### src/rtl/dither_gen.sv
// Multi-channel LFSR dither generator: N_LFSR 32-bit Fibonacci LFSRs summed into a
// signed, shifted and saturated dither word for the delta-sigma quantiser adder.
module dither_gen #(
  parameter int          N_LFSR   = 4,
  parameter int          TAP_BITS = 9,
  parameter int          OUT_W    = 11,
  parameter logic [31:0] SEED     = 32'hACE1_2345
) (
  input  logic                    clock,
  input  logic                    reset_n,
  input  logic                    en,
  input  logic [1:0]              mode,
  input  logic [2:0]              amp_shift,
  input  logic                    seed_valid,
  input  logic [31:0]             seed_data,
  output logic                    seed_ready,
  output logic signed [OUT_W-1:0] dith_o,
  output logic                    dith_valid
);

  localparam int SUM_W = TAP_BITS + 3;
  localparam int EXT_W = ((SUM_W > OUT_W) ? SUM_W : OUT_W) + 1;
  localparam int PTR_W = (N_LFSR > 1) ? $clog2(N_LFSR) : 1;
  localparam logic signed [EXT_W-1:0] SAT_MAX = EXT_W'((64'sd1 <<< (OUT_W - 1)) - 64'sd1);
  localparam logic signed [EXT_W-1:0] SAT_MIN = EXT_W'(-(64'sd1 <<< (OUT_W - 1)));

  // Reset seeds are spread by the golden-ratio constant; all-ones is the lock-up state.
  function automatic logic [31:0] reset_seed(input int idx);
    logic [31:0] s;
    s = SEED + 32'(idx) * 32'h9E37_79B9;
    return (s == 32'hFFFF_FFFF) ? 32'h0000_0001 : s;
  endfunction

  function automatic logic [31:0] lfsr_next(input logic [31:0] s);
    return {s[30:0], s[31] ~^ s[21] ~^ s[1] ~^ s[0]};
  endfunction

  function automatic logic signed [SUM_W-1:0] slice(input logic [31:0] s);
    return {{3{s[TAP_BITS-1]}}, s[TAP_BITS-1:0]};
  endfunction

  logic [31:0]              r_lfsr [N_LFSR];
  logic [PTR_W-1:0]         r_ptr;
  logic signed [OUT_W-1:0]  r_dith;
  logic                     r_valid;

  logic signed [SUM_W-1:0]  w_sum;
  logic signed [SUM_W-1:0]  w_shift;
  logic signed [EXT_W-1:0]  w_y_ext;
  logic signed [OUT_W-1:0]  w_sat;
  logic                     w_load;

  // Seed port: a word transfers on a rising edge where seed_valid && seed_ready;
  // seed_ready is simply !en, so seeds can only be written while the generator is idle.
  assign seed_ready = !en;
  assign w_load     = seed_valid && seed_ready;

  always_comb begin
    w_sum = '0;
    case (mode)
      2'd1: w_sum = slice(r_lfsr[0]);
      2'd2: w_sum = slice(r_lfsr[0]) + slice(r_lfsr[1]);
      2'd3: begin
        for (int i = 0; i < N_LFSR; i++) begin
          w_sum = w_sum + slice(r_lfsr[i]);
        end
      end
      default: w_sum = '0;
    endcase
  end

  assign w_shift = w_sum >>> amp_shift;
  assign w_y_ext = {{(EXT_W - SUM_W){w_shift[SUM_W-1]}}, w_shift};

  always_comb begin
    w_sat = w_y_ext[OUT_W-1:0];
    if (w_y_ext > SAT_MAX) begin
      w_sat = SAT_MAX[OUT_W-1:0];
    end else if (w_y_ext < SAT_MIN) begin
      w_sat = SAT_MIN[OUT_W-1:0];
    end
  end

  always_ff @(posedge clock or negedge reset_n) begin
    if (!reset_n) begin
      for (int i = 0; i < N_LFSR; i++) begin
        r_lfsr[i] <= reset_seed(i);
      end
      r_ptr   <= '0;
      r_dith  <= '0;
      r_valid <= 1'b0;
    end else begin
      r_valid <= en;
      if (en) begin
        r_dith <= w_sat;
        for (int i = 0; i < N_LFSR; i++) begin
          r_lfsr[i] <= lfsr_next(r_lfsr[i]);
        end
      end else if (w_load) begin
        // An all-ones seed would lock the channel, so it falls back to the reset seed.
        for (int i = 0; i < N_LFSR; i++) begin
          if (r_ptr == PTR_W'(i)) begin
            r_lfsr[i] <= (seed_data == 32'hFFFF_FFFF) ? reset_seed(i) : seed_data;
          end
        end
        r_ptr <= (r_ptr == PTR_W'(N_LFSR - 1)) ? '0 : r_ptr + PTR_W'(1);
      end
    end
  end

  assign dith_o     = r_dith;
  assign dith_valid = r_valid;

endmodule

### config.mk
export PLATFORM = ihp-sg13g2
export DESIGN_NAME = dither_gen
export DESIGN_NICKNAME = d
export VERILOG_FILES = /design/src/rtl/dither_gen.sv
export SDC_FILE = /design/constraint.sdc
export NUM_CORES = 1
export LEC_CHECK = 0
export BUFFER_PORTS_ARGS = -buffer_cell sg13g2_buf_2
export CORE_MARGIN = 25
export CORE_UTILIZATION = 56
export DETAILED_ROUTE_END_ITERATION = 16
export GPL_TIMING_DRIVEN = 0
export PLACE_DENSITY = 0.76
export SYNTH_ARGS = -nofsm -noshare
export SYNTH_HDL_FRONTEND = slang
export SYNTH_SLANG_ARGS = --single-unit
### constraint.sdc
create_clock -name clock -period 2.9 [get_ports clock]
set_input_delay 0.435 -clock clock [delete_from_list [all_inputs] [get_ports clock]]
set_output_delay 0.435 -clock clock [all_outputs]
set_load 0.005 [all_outputs]
**After elaboration in Yosys (flattened, before gate mapping)**

Index checks and enable logic that the tools add are counted.

- Add/sub/neg operators: 4
- Magnitude comparators: 2
- Equal/unequal tests: 7
- Shift-type cells: 1
- Mux-type cells: 14
- Bitwise logic cells: 13
- Reductions and logical operators: 13

Operators by type and width:

| operator | number |
|---|---|
| $mux W128 | 2 |
| $mux W32 | 8 |
| $pmux W12 S3 | 1 |
| $eq A32 B32 Y1 const B | 1 |
| $mux W11 | 2 |
| $add A11 B9 Y12 | 1 |
| $gt A12 B11 Y1 const B | 1 |
| $lt A12 B11 Y1 const B | 1 |
| $sshr A12 B3 Y12 | 1 |
| $xnor A1 B1 Y1 | 12 |
| $add A10 B9 Y11 | 1 |
| $add A9 B9 Y10 | 1 |
| $reduce_and A2 Y1 | 5 |
| $reduce_bool A2 Y1 | 5 |
| $eq A2 B2 Y1 const B | 4 |
| $eq A2 B1 Y1 const B | 2 |
| $add A2 B1 Y2 const B | 1 |
| $logic_not A2 Y1 | 1 |
| $mux W2 | 1 |
| $logic_and A1 B1 Y1 | 1 |
| $logic_not A1 Y1 | 1 |
| $not A1 Y1 | 1 |

- Bits in registers: 142
- Output and inout port bits: 13
- Logic and storage cells: 61

**Longest topological paths before layout**

Gate-level depths: netlist of the first run.

- Depth after elaboration: 8
- Mapped depth: 21
- Mapped depth without buffers: 14

**Worst setup path after synthesis of the first run**

OpenSTA, ideal clock, no wires.

- Path type: register to register
- From: register r_lfsr[96] (netlist bit)
- To: register r_dith[1] (netlist: dith_o[1])
- Setup time: 122 ps
- Arrival time: 2624 ps
- Data required time: 2778 ps
- Path slack: 154 ps
- Cell stages (with the launch flop): 21
- Path buffers: 6
- Period minus slack after synthesis: 2746 ps
- Cell sequence: dfrbpq_1 buf_4 nand3b_1 buf_2 nand2_1 a22oi_1 buf_2 mux2_1 a221oi_1 buf_2 nand3_1 a221oi_1 buf_4 o21ai_1 a221oi_1 buf_4 mux2_1 a221oi_1 mux4_1 a21oi_1 mux2_1

- Longest elaborated chain between the ends: 8
- Elaborated cells on any way between the ends: 9
- Classes of those cells: add/sub: 3; order compare: 2; shift: 1; mux: 3

Ends and longest elaborated chain:

| item | RTL line | source |
|---|---|---|
| start, declared | 42 | `logic [31:0] r_lfsr [N_LFSR];` |
| start signal, assigned by index | 87 | `r_lfsr[i] <= reset_seed(i);` |
| start signal, assigned by index | 97 | `r_lfsr[i] <= lfsr_next(r_lfsr[i]);` |
| start signal, assigned by index | 103 | `r_lfsr[i] <= (seed_data == 32'hFFFF_FFFF) ? reset_seed(i) : seed_data;` |
| $add A9 B9 Y10 | 62, 65 |  |
| $add A10 B9 Y11 | 65 | `w_sum = w_sum + slice(r_lfsr[i]);` |
| $add A11 B9 Y12 | 65 |  |
| $pmux W12 S3 * | 60 | `case (mode)` |
| $sshr A12 B3 Y12 * | 72 | `assign w_shift = w_sum >>> amp_shift;` |
| $lt A12 B11 Y1 | 79 | `end else if (w_y_ext < SAT_MIN) begin` |
| $mux W11 | 79 |  |
| $mux W11 * | 77 | `if (w_y_ext > SAT_MAX) begin` |
| end signal, assigned | 95 | `r_dith <= w_sat;` |
| end, declared | 44 | `logic signed [OUT_W-1:0] r_dith;` |

Mark *: on every way between the ends. The rest lies on a longest branch, timed or not.
A chain may end at the register's enable or synchronous reset.

**Final worst setup path of the first run**

- From: register r_lfsr[98] (netlist bit)
- To: register r_dith[1] (netlist: dith_o[1])

The elaborated chain is that of the path after synthesis.

==> results.toml, run 1 <==
[timing]
grt_setup_unrepaired = "yes"
tightestPinTransition_ns = 0.784
drv_fanout = 1
layout_setup_ws_ns = -0.219
final_hold_viol_count = 0
finClkSkew_ns = 0.00944
fin_setup_tns_ns = -1.72
slew_violations = 0
layout_min_cycle_time_ns = 3.12
fin_crit_sh_pct = 108
finalSetupViolations = 10
max_freq_mhz = 321
relSlewSlack_pct = 68.7

[route]
route.vias.total = 11279
metal4_length_microns = 6420
drc = 0
drt_pass1_iterations = 5
routedLengthmetal2_microns = 23300
final_antenna_net_count = 0
drt-vias-per-instance = 7.01
drtIter0Drc = 1333
routedWlPerCell_microns = 31.4
wl_metal3_microns = 20600
drt-total-wl_microns = 50600

[die]
start_util_pct = 57.6
die_h_microns = 228
die_area_sq_um = 51900
die_w_microns = 228
floorplan.tapcells = 0
core_region_area_sq_um = 30800
rows = 46
io_pins = 54

[place]
post-dp-hpwl_microns = 37800
place.gp.congestion = 0.495
pre_cts_ws_ns = -0.794
port_buffers = 49
dp_cells = 1474

[global_route]
grt_pass1_wl_microns = 75400
overflow = 0
grt_usage_pct = 12.7
grt_pass1_vias = 10415
antenna_found_initial = 0
grt_max_degree = 17

[cts]
cts_buffer_depth = 3
clock-root-buffer = "buf_8"
cts_tree = "built"
numCtsBuffers = 49
cts.clk_slew.worst_paths_ns = 0.03
numClockSinks = 142
clock_latency_ns = 0.37
postCtsHoldBufs = 0
htreeDepth = 5

[critical_path]
crit_type = "reg2reg"
r2r.worst_path.cells = 21
regToRegStartpoint = "r_lfsr[98]$_DFFE_PN1P_"
crit_chain = "buf_8, buf_16, xnor2_1, xor2_1, nand3_1, and2_2, a221oi_1, buf_2, nand3_1, a221oi_1, buf_4, buf_8, o21ai_1, a221oi_1, buf_4, mux2_1, a221oi_1, buf_2, mux4_1, a21oi_2, mux2_1"
crit_fanout = 7
worst_path_most_repeated_cell = "a221oi_1"
ff2ff_setup_slack_ns = -0.22
startpoint_type = "register"
cpPeakStageDelay_ns = 0.27
arrival_ns = 3.37
reg2reg_to = "dith_o[1]$_DFFE_PN0P_"
crit_path_top_delay_cell = "a221oi_1"
critPathTopFamily = "compound AO/OA/AOI/OAI gates"
worst-path-buf-inv = 7
cp-end-kind = "register"
crit_required_ns = 3.15

[hold_path]
min_from = "en"
hold_class = "in2reg"
min_path_cells = 1
worstHoldEndpoint = "dith_valid$_DFF_PN0_"

[synth]
seq_area_frac_synth_pct = 39.2
ys_types = 32
syn_nets = 1354
yosysWarnings = 1
synth_area_sq_um = 17700
avgSynthCellArea_sq_um = 13.5
syn_inst = 1313
synth_seq_cells = 142

[outcome]
status = "finished with violations"
violations = "fanout limit, setup timing"

[final_layout]
drive_gt1_share_pct = 10.3
n_fill_cell = 1499
diodes = 0
layout.nets = 1638
stdcell_count = 1609
area_delta_synth_final_pct = 20.6

[power_and_ir_drop]
leakage_nw = 729
ir_drop_mv = 9.87
power_density_nw_per_um2 = 584

[job]
drv_cap = 0
timing repair:
| item | in CTS | in global routing |
|---|---|---|
| gates resized for setup | 34 | 28 |
| pin swaps | 22 | 21 |
| endpoints found under the setup margin | 11 | 11 |
| setup buffers | 74 | 18 |
| hold endpoints to repair | 0 | 0 |
how the worst max path moves through the flow:
stage,from,to,cells after the start
after global routing,r_lfsr[98]$_DFFE_PN1P_,dith_o[1]$_DFFE_PN0P_,22
final,r_lfsr[98]$_DFFE_PN1P_,dith_o[1]$_DFFE_PN0P_,21
after global placement,r_lfsr[96]$_DFFE_PN1P_,dith_o[1]$_DFFE_PN0P_,20
after floorplan,r_lfsr[96]$_DFFE_PN1P_,dith_o[1]$_DFFE_PN0P_,20
after detailed placement,r_lfsr[64]$_DFFE_PN0P_,dith_o[1]$_DFFE_PN0P_,21
after CTS,r_lfsr[64]$_DFFE_PN0P_,dith_o[1]$_DFFE_PN0P_,22
registers in the layout (all words and copies together), names as in the netlist:
name,cells
dith_o,11
r_ptr,2
r_lfsr,128
dith_valid,1
kinds of logic (layout without fill, tap and decap cells):
group / count (synthesis) / in the layout / share of synthesized area [%]
xor+xnor: 50 / 50 / 4.09
mux: 19 / 19 / 2.40
flops: 142 / 142 / 39.2
compound gates: 390 / 390 / 21.4
simple gates: 560 / 560 / 26.2
buf+inv: 152 / 448 / 6.61
layer usage:
metal / GRT usage (%) / part of all wire, % / vias to the layer above
Metal3: 18.5 / 41 / 833
Metal2: 32.4 / 46 / 5197
Metal5: 0 / 0.63 / -
Metal1: - / - / 5206
Metal4: 1.81 / 13 / 43
cell usage after synthesis (all sizes together):
| cell | n | area share (%) |
|---|---|---|
| a21o | 19 | 1.4 |
| xor2 | 15 | 1.2 |
| nand3 | 26 | 1.3 |
| buf | 125 | 5.8 |
| nand2b | 44 | 2.3 |
| o21ai | 182 | 9.3 |
| nand2 | 191 | 7.8 |
| or3 | 7 | 0.50 |
| xnor2 | 35 | 2.9 |
| and4 | 5 | 0.41 |
| or2 | 10 | 0.51 |
| nand4 | 19 | 1.2 |
| a221oi | 32 | 2.6 |
| mux2 | 15 | 1.5 |
| a21oi | 146 | 7.5 |
| nor2 | 156 | 6.4 |
| a22oi | 11 | 0.67 |
| nor4 | 11 | 0.68 |
| inv | 27 | 0.83 |
| dfrbpq | 142 | 39 |
| mux4 | 4 | 0.86 |
| and2 | 23 | 1.2 |
| nand3b | 10 | 0.72 |
| and3 | 10 | 0.72 |
| or4 | 1 | 0.082 |
| nor2b | 25 | 1.3 |
| nor3 | 22 | 1.1 |
cell type report:
type	count	area [sq um]	share of cell area, %
clock inverter	14	76.2	0.356
sequential	142	6960	32.6
timing repair buffer	236	1980	9.27
multi-input combinational	1019	9720	45.4
inverter	27	149	0.696
clock buffer	49	1500	7.03
buffer	122	994	4.65
power breakdown:
group | internal [mW] | switching, mW
Sequential | 3.60 | 0.272
Combinational | 2.79 | 3.44
Clock | 1.65 | 0.740
worst reg2reg max path: stages, from the launching register on:
cell and delay, ns:
dfrbpq_2 0.19, buf_8 0.08, buf_16 0.07, xnor2_1 0.12, xor2_1 0.17, nand3_1 0.13, and2_2 0.12, a221oi_1 0.14
buf_2 0.13, nand3_1 0.11, a221oi_1 0.27, buf_4 0.17, buf_8 0.07, o21ai_1 0.05, a221oi_1 0.18, buf_4 0.18
mux2_1 0.18, a221oi_1 0.13, buf_2 0.12, mux4_1 0.19, a21oi_2 0.07, mux2_1 0.12
cells in the final DEF (no fill, tap or decap), types with 3 or more instances in the layout:
| master | instances |
|---|---|
| mux4_1 | 4 |
| a21oi_1 | 134 |
| nand2_1 | 189 |
| or2_1 | 10 |
| nor4_1 | 10 |
| a22oi_1 | 11 |
| and4_1 | 5 |
| dfrbpq_2 | 4 |
| buf_8 | 40 |
| inv_1 | 40 |
| or3_1 | 7 |
| o21ai_1 | 182 |
| nor2b_1 | 22 |
| xnor2_1 | 35 |
| mux2_1 | 15 |
| buf_16 | 18 |
| buf_2 | 71 |
| a221oi_1 | 32 |
| nand3_1 | 26 |
| buf_4 | 8 |
| and2_1 | 22 |
| nor3_2 | 4 |
| a21oi_2 | 12 |
| and3_1 | 10 |
| xor2_1 | 15 |
| nor3_1 | 18 |
| nand2b_1 | 44 |
| buf_1 | 270 |
| nor2b_2 | 3 |
| dfrbpq_1 | 138 |
| a21o_1 | 19 |
| nand4_1 | 19 |
| nand3b_1 | 10 |
| nor2_1 | 155 |
per-stage QoR:
stage | utilization (%) | hold slack, ns | power, mW | cell area, sq um
global route | 69.4 | 0.152 | 13.2 | 21400
detailed placement | 61.6 | 0.265 | 9.09 | 19000
floorplan | - | 0.248 | 7.74 | 17700
global placement | 59.0 | 0.258 | 8.82 | 18200
finish | 69.4 | 0.198 | 12.5 | 21400
CTS | 68.9 | 0.176 | 12.2 | 21200
No activity file was read; power rests on OpenSTA's default activity.
==> inputs of run 2 (changes only) <==
Settings changed: RECOVER_POWER set to 25.
==> results.toml, run 2 (synthesis gave the netlist of run 1 again) <==
[cts]
clock-root-buffer = "buf_8"
htreeDepth = 5
cts_tree = "built"
cts.clk_slew.worst_paths_ns = 0.03
clock_latency_ns = 0.38
numClockSinks = 142
postCtsHoldBufs = 0
numCtsBuffers = 49
cts_buffer_depth = 3

[critical_path]
crit_fanout = 7
cpPeakStageDelay_ns = 0.27
arrival_ns = 3.37
crit_required_ns = 3.15
crit_chain = "buf_8, buf_16, xnor2_1, xor2_1, nand3_1, and2_2, a221oi_1, buf_2, nand3_1, a221oi_1, buf_4, buf_8, o21ai_1, a221oi_1, buf_4, mux2_1, a221oi_1, buf_2, mux4_1, a21oi_2, mux2_1"
critPathTopFamily = "compound AO/OA/AOI/OAI gates"
cp-end-kind = "register"
worst_path_most_repeated_cell = "a221oi_1"
crit_path_top_delay_cell = "a221oi_1"
worst-path-buf-inv = 7
crit_type = "reg2reg"
startpoint_type = "register"

[timing]
final_hold_viol_count = 0
layout_min_cycle_time_ns = 3.12
fin_crit_sh_pct = 108
relSlewSlack_pct = 68.7
finalSetupViolations = 10
drv_fanout = 1
slew_violations = 0
max_freq_mhz = 321
grt_setup_unrepaired = "yes"
finClkSkew_ns = 0.0124
tightestPinTransition_ns = 0.784
layout_setup_ws_ns = -0.219

[final_layout]
final_common_cell = "buf_1"
stdcell_count = 1609
area_delta_synth_final_pct = 20.6
drive_gt1_share_pct = 10.3
mostFrequentLayoutCells = "buf_1 (271), nand2_1 (189), o21ai_1 (182)"
layout.nets = 1638
regMostFlops = "r_lfsr"
diodes = 0
largest_reg_flops = 128

[outcome]
status = "finished with violations"
violations = "fanout limit, setup timing"

[die]
start_util_pct = 57.6
io_pins = 54
floorplan.tapcells = 0
core_region_area_sq_um = 30800
die_h_microns = 228
rows = 46
die_area_sq_um = 51900
die_w_microns = 228

[place]
post-dp-hpwl_microns = 37800
place.gp.congestion = 0.495
port_buffers = 49
dp_cells = 1474
pre_cts_ws_ns = -0.794

[power_and_ir_drop]
internal_power_mw = 8.05
leakage_nw = 730
power_density_nw_per_um2 = 585
p_sw_share_pct = 35.6
switching_power_mw = 4.46
power_frac_clock_pct = 19.1
combPwrFrac_pct = 49.9
ir_drop_mv = 9.84
seqPwrFrac_pct = 31.0
p_total_mw = 12.5

[route]
final_antenna_net_count = 0
drc = 0
route.vias.total = 11288
wl_metal3_microns = 20600
routedLengthmetal2_microns = 23300
routedWlPerCell_microns = 31.5
drtIter0Drc = 1337
drt-vias-per-instance = 7.02
metal4_length_microns = 6420
drt-total-wl_microns = 50600
drt_pass1_iterations = 5

[global_route]
antenna_found_initial = 0
grt_pass1_wl_microns = 75400
overflow = 0
grt_pass1_vias = 10415
grt_max_degree = 17
grt_usage_pct = 12.7

[hold_path]
hold_class = "in2reg"

[job]
drv_cap = 0
run 2: cell count changes in the layout (fill, tap and decap cells not counted):
cell	change
buf_2	-1
buf_1	+1
run 2: worst paths after layout:
kind                                              from                      to  cells past startpoint  slack (ns)
worst max-delay path            r_lfsr[98]$_DFFE_PN1P_   dith_o[1]$_DFFE_PN0P_                     21       -0.22
worst min register to register  r_lfsr[56]$_DFFE_PN1P_  r_lfsr[57]$_DFFE_PN0P_                      1        0.27
max in group asynchronous                      reset_n  r_lfsr[32]$_DFFE_PN1P_                      5        1.73
worst max register to register  r_lfsr[98]$_DFFE_PN1P_   dith_o[1]$_DFFE_PN0P_                     21       -0.22
min in group asynchronous                      reset_n   r_lfsr[4]$_DFFE_PN1P_                      3        0.60
worst min-delay path                                en    dith_valid$_DFF_PN0_                      1        0.23
run 2: metal layers:
layer   up-vias  part of all wire [%]  global-route usage, %
Metal5        -                  0.54                      0
Metal4       33                    13                   1.81
Metal2     5210                    46                   32.4
Metal1     5206                     -                      -
Metal3      839                    41                   18.5
run 2: power groups by stage:
stage / Combinational (mW) / Clock (mW) / Sequential, mW
floorplan: 3.96 / 0 / 3.78
global placement: 4.96 / 0 / 3.86
detailed placement: 5.22 / 0 / 3.87
CTS: 5.93 / 2.38 / 3.85
global route: 6.76 / 2.48 / 3.92
finish: 6.24 / 2.39 / 3.88
run 2: worst reg2reg max path: stages, from the launching register on:
cell and delay (ns):
dfrbpq_2 0.19, buf_8 0.08, buf_16 0.07, xnor2_1 0.12, xor2_1 0.17, nand3_1 0.12, and2_2 0.12, a221oi_1 0.14
buf_2 0.13, nand3_1 0.11, a221oi_1 0.27, buf_4 0.17, buf_8 0.07, o21ai_1 0.05, a221oi_1 0.18, buf_4 0.18
mux2_1 0.18, a221oi_1 0.13, buf_2 0.12, mux4_1 0.19, a21oi_2 0.07, mux2_1 0.12
run 2: through the flow:
step | hold slack, ns | utilization (%) | cell area (sq um) | setup TNS, ns
2_1_floorplan | 0.248 | - | 17700 | 0
3_3_place_gp | 0.258 | 59.0 | 18200 | -2.21
3_5_place_dp | 0.265 | 61.6 | 19000 | -6.73
4_1_cts | 0.176 | 68.9 | 21200 | -1.05
5_1_grt | 0.182 | 69.4 | 21400 | -2.71
6_report | 0.228 | 69.4 | 21400 | -1.70
run 2: final cells by class:
| cell class | count | area, sq um |
|---|---|---|
| timing repair buffer | 236 | 1980 |
| clock inverter | 14 | 76.2 |
| fill | 1498 | 9410 |
| buffer | 122 | 994 |
| inverter | 27 | 149 |
| multi-input combinational | 1019 | 9720 |
| sequential | 142 | 6960 |
| clock buffer | 49 | 1500 |
run 2: what timing repair did:
action / CTS / global route
resized for setup: 34 / 28
pin swaps: 22 / 21
endpoints found under the setup margin: 11 / 11
setup buffers: 74 / 18
==> inputs of run 3 (changes only) <==
Settings changed: CORE_UTILIZATION 56 to 29, PLACE_DENSITY 0.76 to 0.42.
Clock period 2.9 ns to 4 ns, I/O delays scaled along.
==> results.toml, run 3 (synthesis gave the netlist of run 1 again) <==
[outcome]
status = "finished with violations"
violations = "fanout limit"

[cts]
htreeDepth = 5
numClockSinks = 142
cts_buffer_depth = 3
post_cts.repair.setup_buffers = 0
postCtsHoldBufs = 0
clock_latency_ns = 0.37
clock-root-buffer = "buf_8"
cts_tree = "built"
cts_resized = 0
numCtsBuffers = 49
cts.clk_slew.worst_paths_ns = 0.03

[timing]
finClkSkew_ns = 0.00777
fin_crit_sh_pct = 90.7
layout_min_cycle_time_ns = 3.63
final_hold_viol_count = 0
grt_setup_unrepaired = "no"
drv_fanout = 1
max_freq_mhz = 276
slew_violations = 0
tightestPinTransition_ns = 0.783
finalSetupViolations = 0
relSlewSlack_pct = 68.8
fin_setup_tns_ns = 0

[critical_path]
startpoint_type = "register"
cp-end-kind = "register"
arrival_ns = 3.88
crit_fanout = 8
crit_required_ns = 4.26
crit_type = "reg2reg"

[final_layout]
seq_area_sq_um = 6960
mostFrequentLayoutCells = "buf_1 (218), nand2_1 (191), o21ai_1 (182)"
stdcell_count = 1540
regMostFlops = "r_lfsr"
largest_reg_flops = 128
layout.nets = 1569
multi_input_area_sq_um = 9600
area_delta_synth_final_pct = 16.1
n_fill_cell = 4094
diodes = 0
final_common_cell = "buf_1"
drive_gt1_share_pct = 7.99

[power_and_ir_drop]
power_frac_clock_pct = 20.6
combPwrFrac_pct = 46.7
leakage_nw = 2590
p_sw_share_pct = 36.2
internal_power_mw = 5.46
seqPwrFrac_pct = 32.7
ir_drop_mv = 9.75
power_density_nw_per_um2 = 416
switching_power_mw = 3.10

[place]
post-dp-hpwl_microns = 46100
port_buffers = 49
dp_cells = 1473
place.gp.congestion = 0.477

[global_route]
grt_usage_pct = 8.51
grt_pass1_vias = 10320
grt_pass1_wl_microns = 83500
overflow = 0
antenna_found_initial = 0
grt_max_degree = 17

[route]
routedWlPerCell_microns = 37.5
drc = 0
drt-total-wl_microns = 57800
drt_pass1_iterations = 5
route.vias.total = 10287
routedLengthmetal2_microns = 29800
final_antenna_net_count = 0
wl_metal3_microns = 25800
drt-vias-per-instance = 6.68
drtIter0Drc = 621
metal4_length_microns = 2210
top_layer = "Metal4"

[die]
die_area_sq_um = 88300
core_region_area_sq_um = 60600
io_pins = 54
die_w_microns = 297
start_util_pct = 29.2
die_h_microns = 297
floorplan.tapcells = 0
rows = 65

[hold_path]
hold_class = "reg2reg"

[job]
drv_cap = 0
[run 3: area by class of cell]
type,instances,share of cell area [%]
multi-input cells,1019,46.6
flip-flops and latches,142,33.8
clock buffers,49,7.31
repair buffers,164,6.21
plain buffers,125,4.98
inverters,27,0.714
clock inverters,14,0.370
[run 3: final timing paths]
kind	startpoint	end	slack [ns]	cells after the start
worst max-delay path	r_lfsr[64]$_DFFE_PN0P_	dith_o[1]$_DFFE_PN0P_	0.37	23
worst min-delay path	r_lfsr[125]$_DFFE_PN1P_	r_lfsr[126]$_DFFE_PN0P_	0.27	1
worst max register to register	r_lfsr[64]$_DFFE_PN0P_	dith_o[1]$_DFFE_PN0P_	0.37	23
worst min register to register	r_lfsr[125]$_DFFE_PN1P_	r_lfsr[126]$_DFFE_PN0P_	0.27	1
max in group asynchronous	reset_n	r_lfsr[32]$_DFFE_PN1P_	2.54	5
min in group asynchronous	reset_n	r_lfsr[3]$_DFFE_PN0P_	0.83	3
[run 3: power by group through the flow]
| stage | logic [mW] | clock network, mW | registers (mW) |
|---|---|---|---|
| after floorplan | 2.87 | 0 | 2.74 |
| after global placement | 3.80 | 0 | 2.82 |
| after detailed placement | 3.93 | 0 | 2.81 |
| after CTS | 3.95 | 1.76 | 2.80 |
| after global routing | 4.44 | 1.84 | 2.84 |
| final | 4.00 | 1.76 | 2.79 |
[run 3: metrics by stage]
step                total power [mW]  worst slack [ns]  instance area (sq um)  utilization [%]  hold slack [ns]
finish                          8.56             0.374                  20600             34.0            0.267
global route                    9.11             0.116                  20600             34.0            0.282
floorplan                       5.61              1.25                  17700                -            0.248
CTS                             8.51             0.159                  20600             33.9            0.271
global placement                6.62             0.614                  18200             30.0            0.260
detailed placement              6.74             0.169                  19000             31.3            0.264
[run 3: worst max-delay path, stage by stage (launching register included)]
cell and delay [ns]:
dfrbpq_1 0.19, buf_8 0.08, buf_1 0.24, nor2b_2 0.23
o21ai_1 0.08, buf_4 0.11, nand3_1 0.05, and3_1 0.12
buf_2 0.09, xor2_1 0.25, nand3_1 0.17, a221oi_1 0.17
buf_2 0.12, buf_4 0.09, buf_1 0.15, o21ai_1 0.09
a221oi_1 0.22, buf_4 0.20, mux2_1 0.18, a221oi_1 0.14
buf_2 0.13, mux4_1 0.19, a21oi_1 0.10, mux2_1 0.12
[run 3: routing by layer]
| layer | global-route usage [%] | up-vias |
|---|---|---|
| Metal1 | - | 5081 |
| Metal4 | 0.116 | 0 |
| Metal3 | 13.6 | 313 |
| Metal2 | 21.1 | 4893 |
| Metal5 | 0 | - |
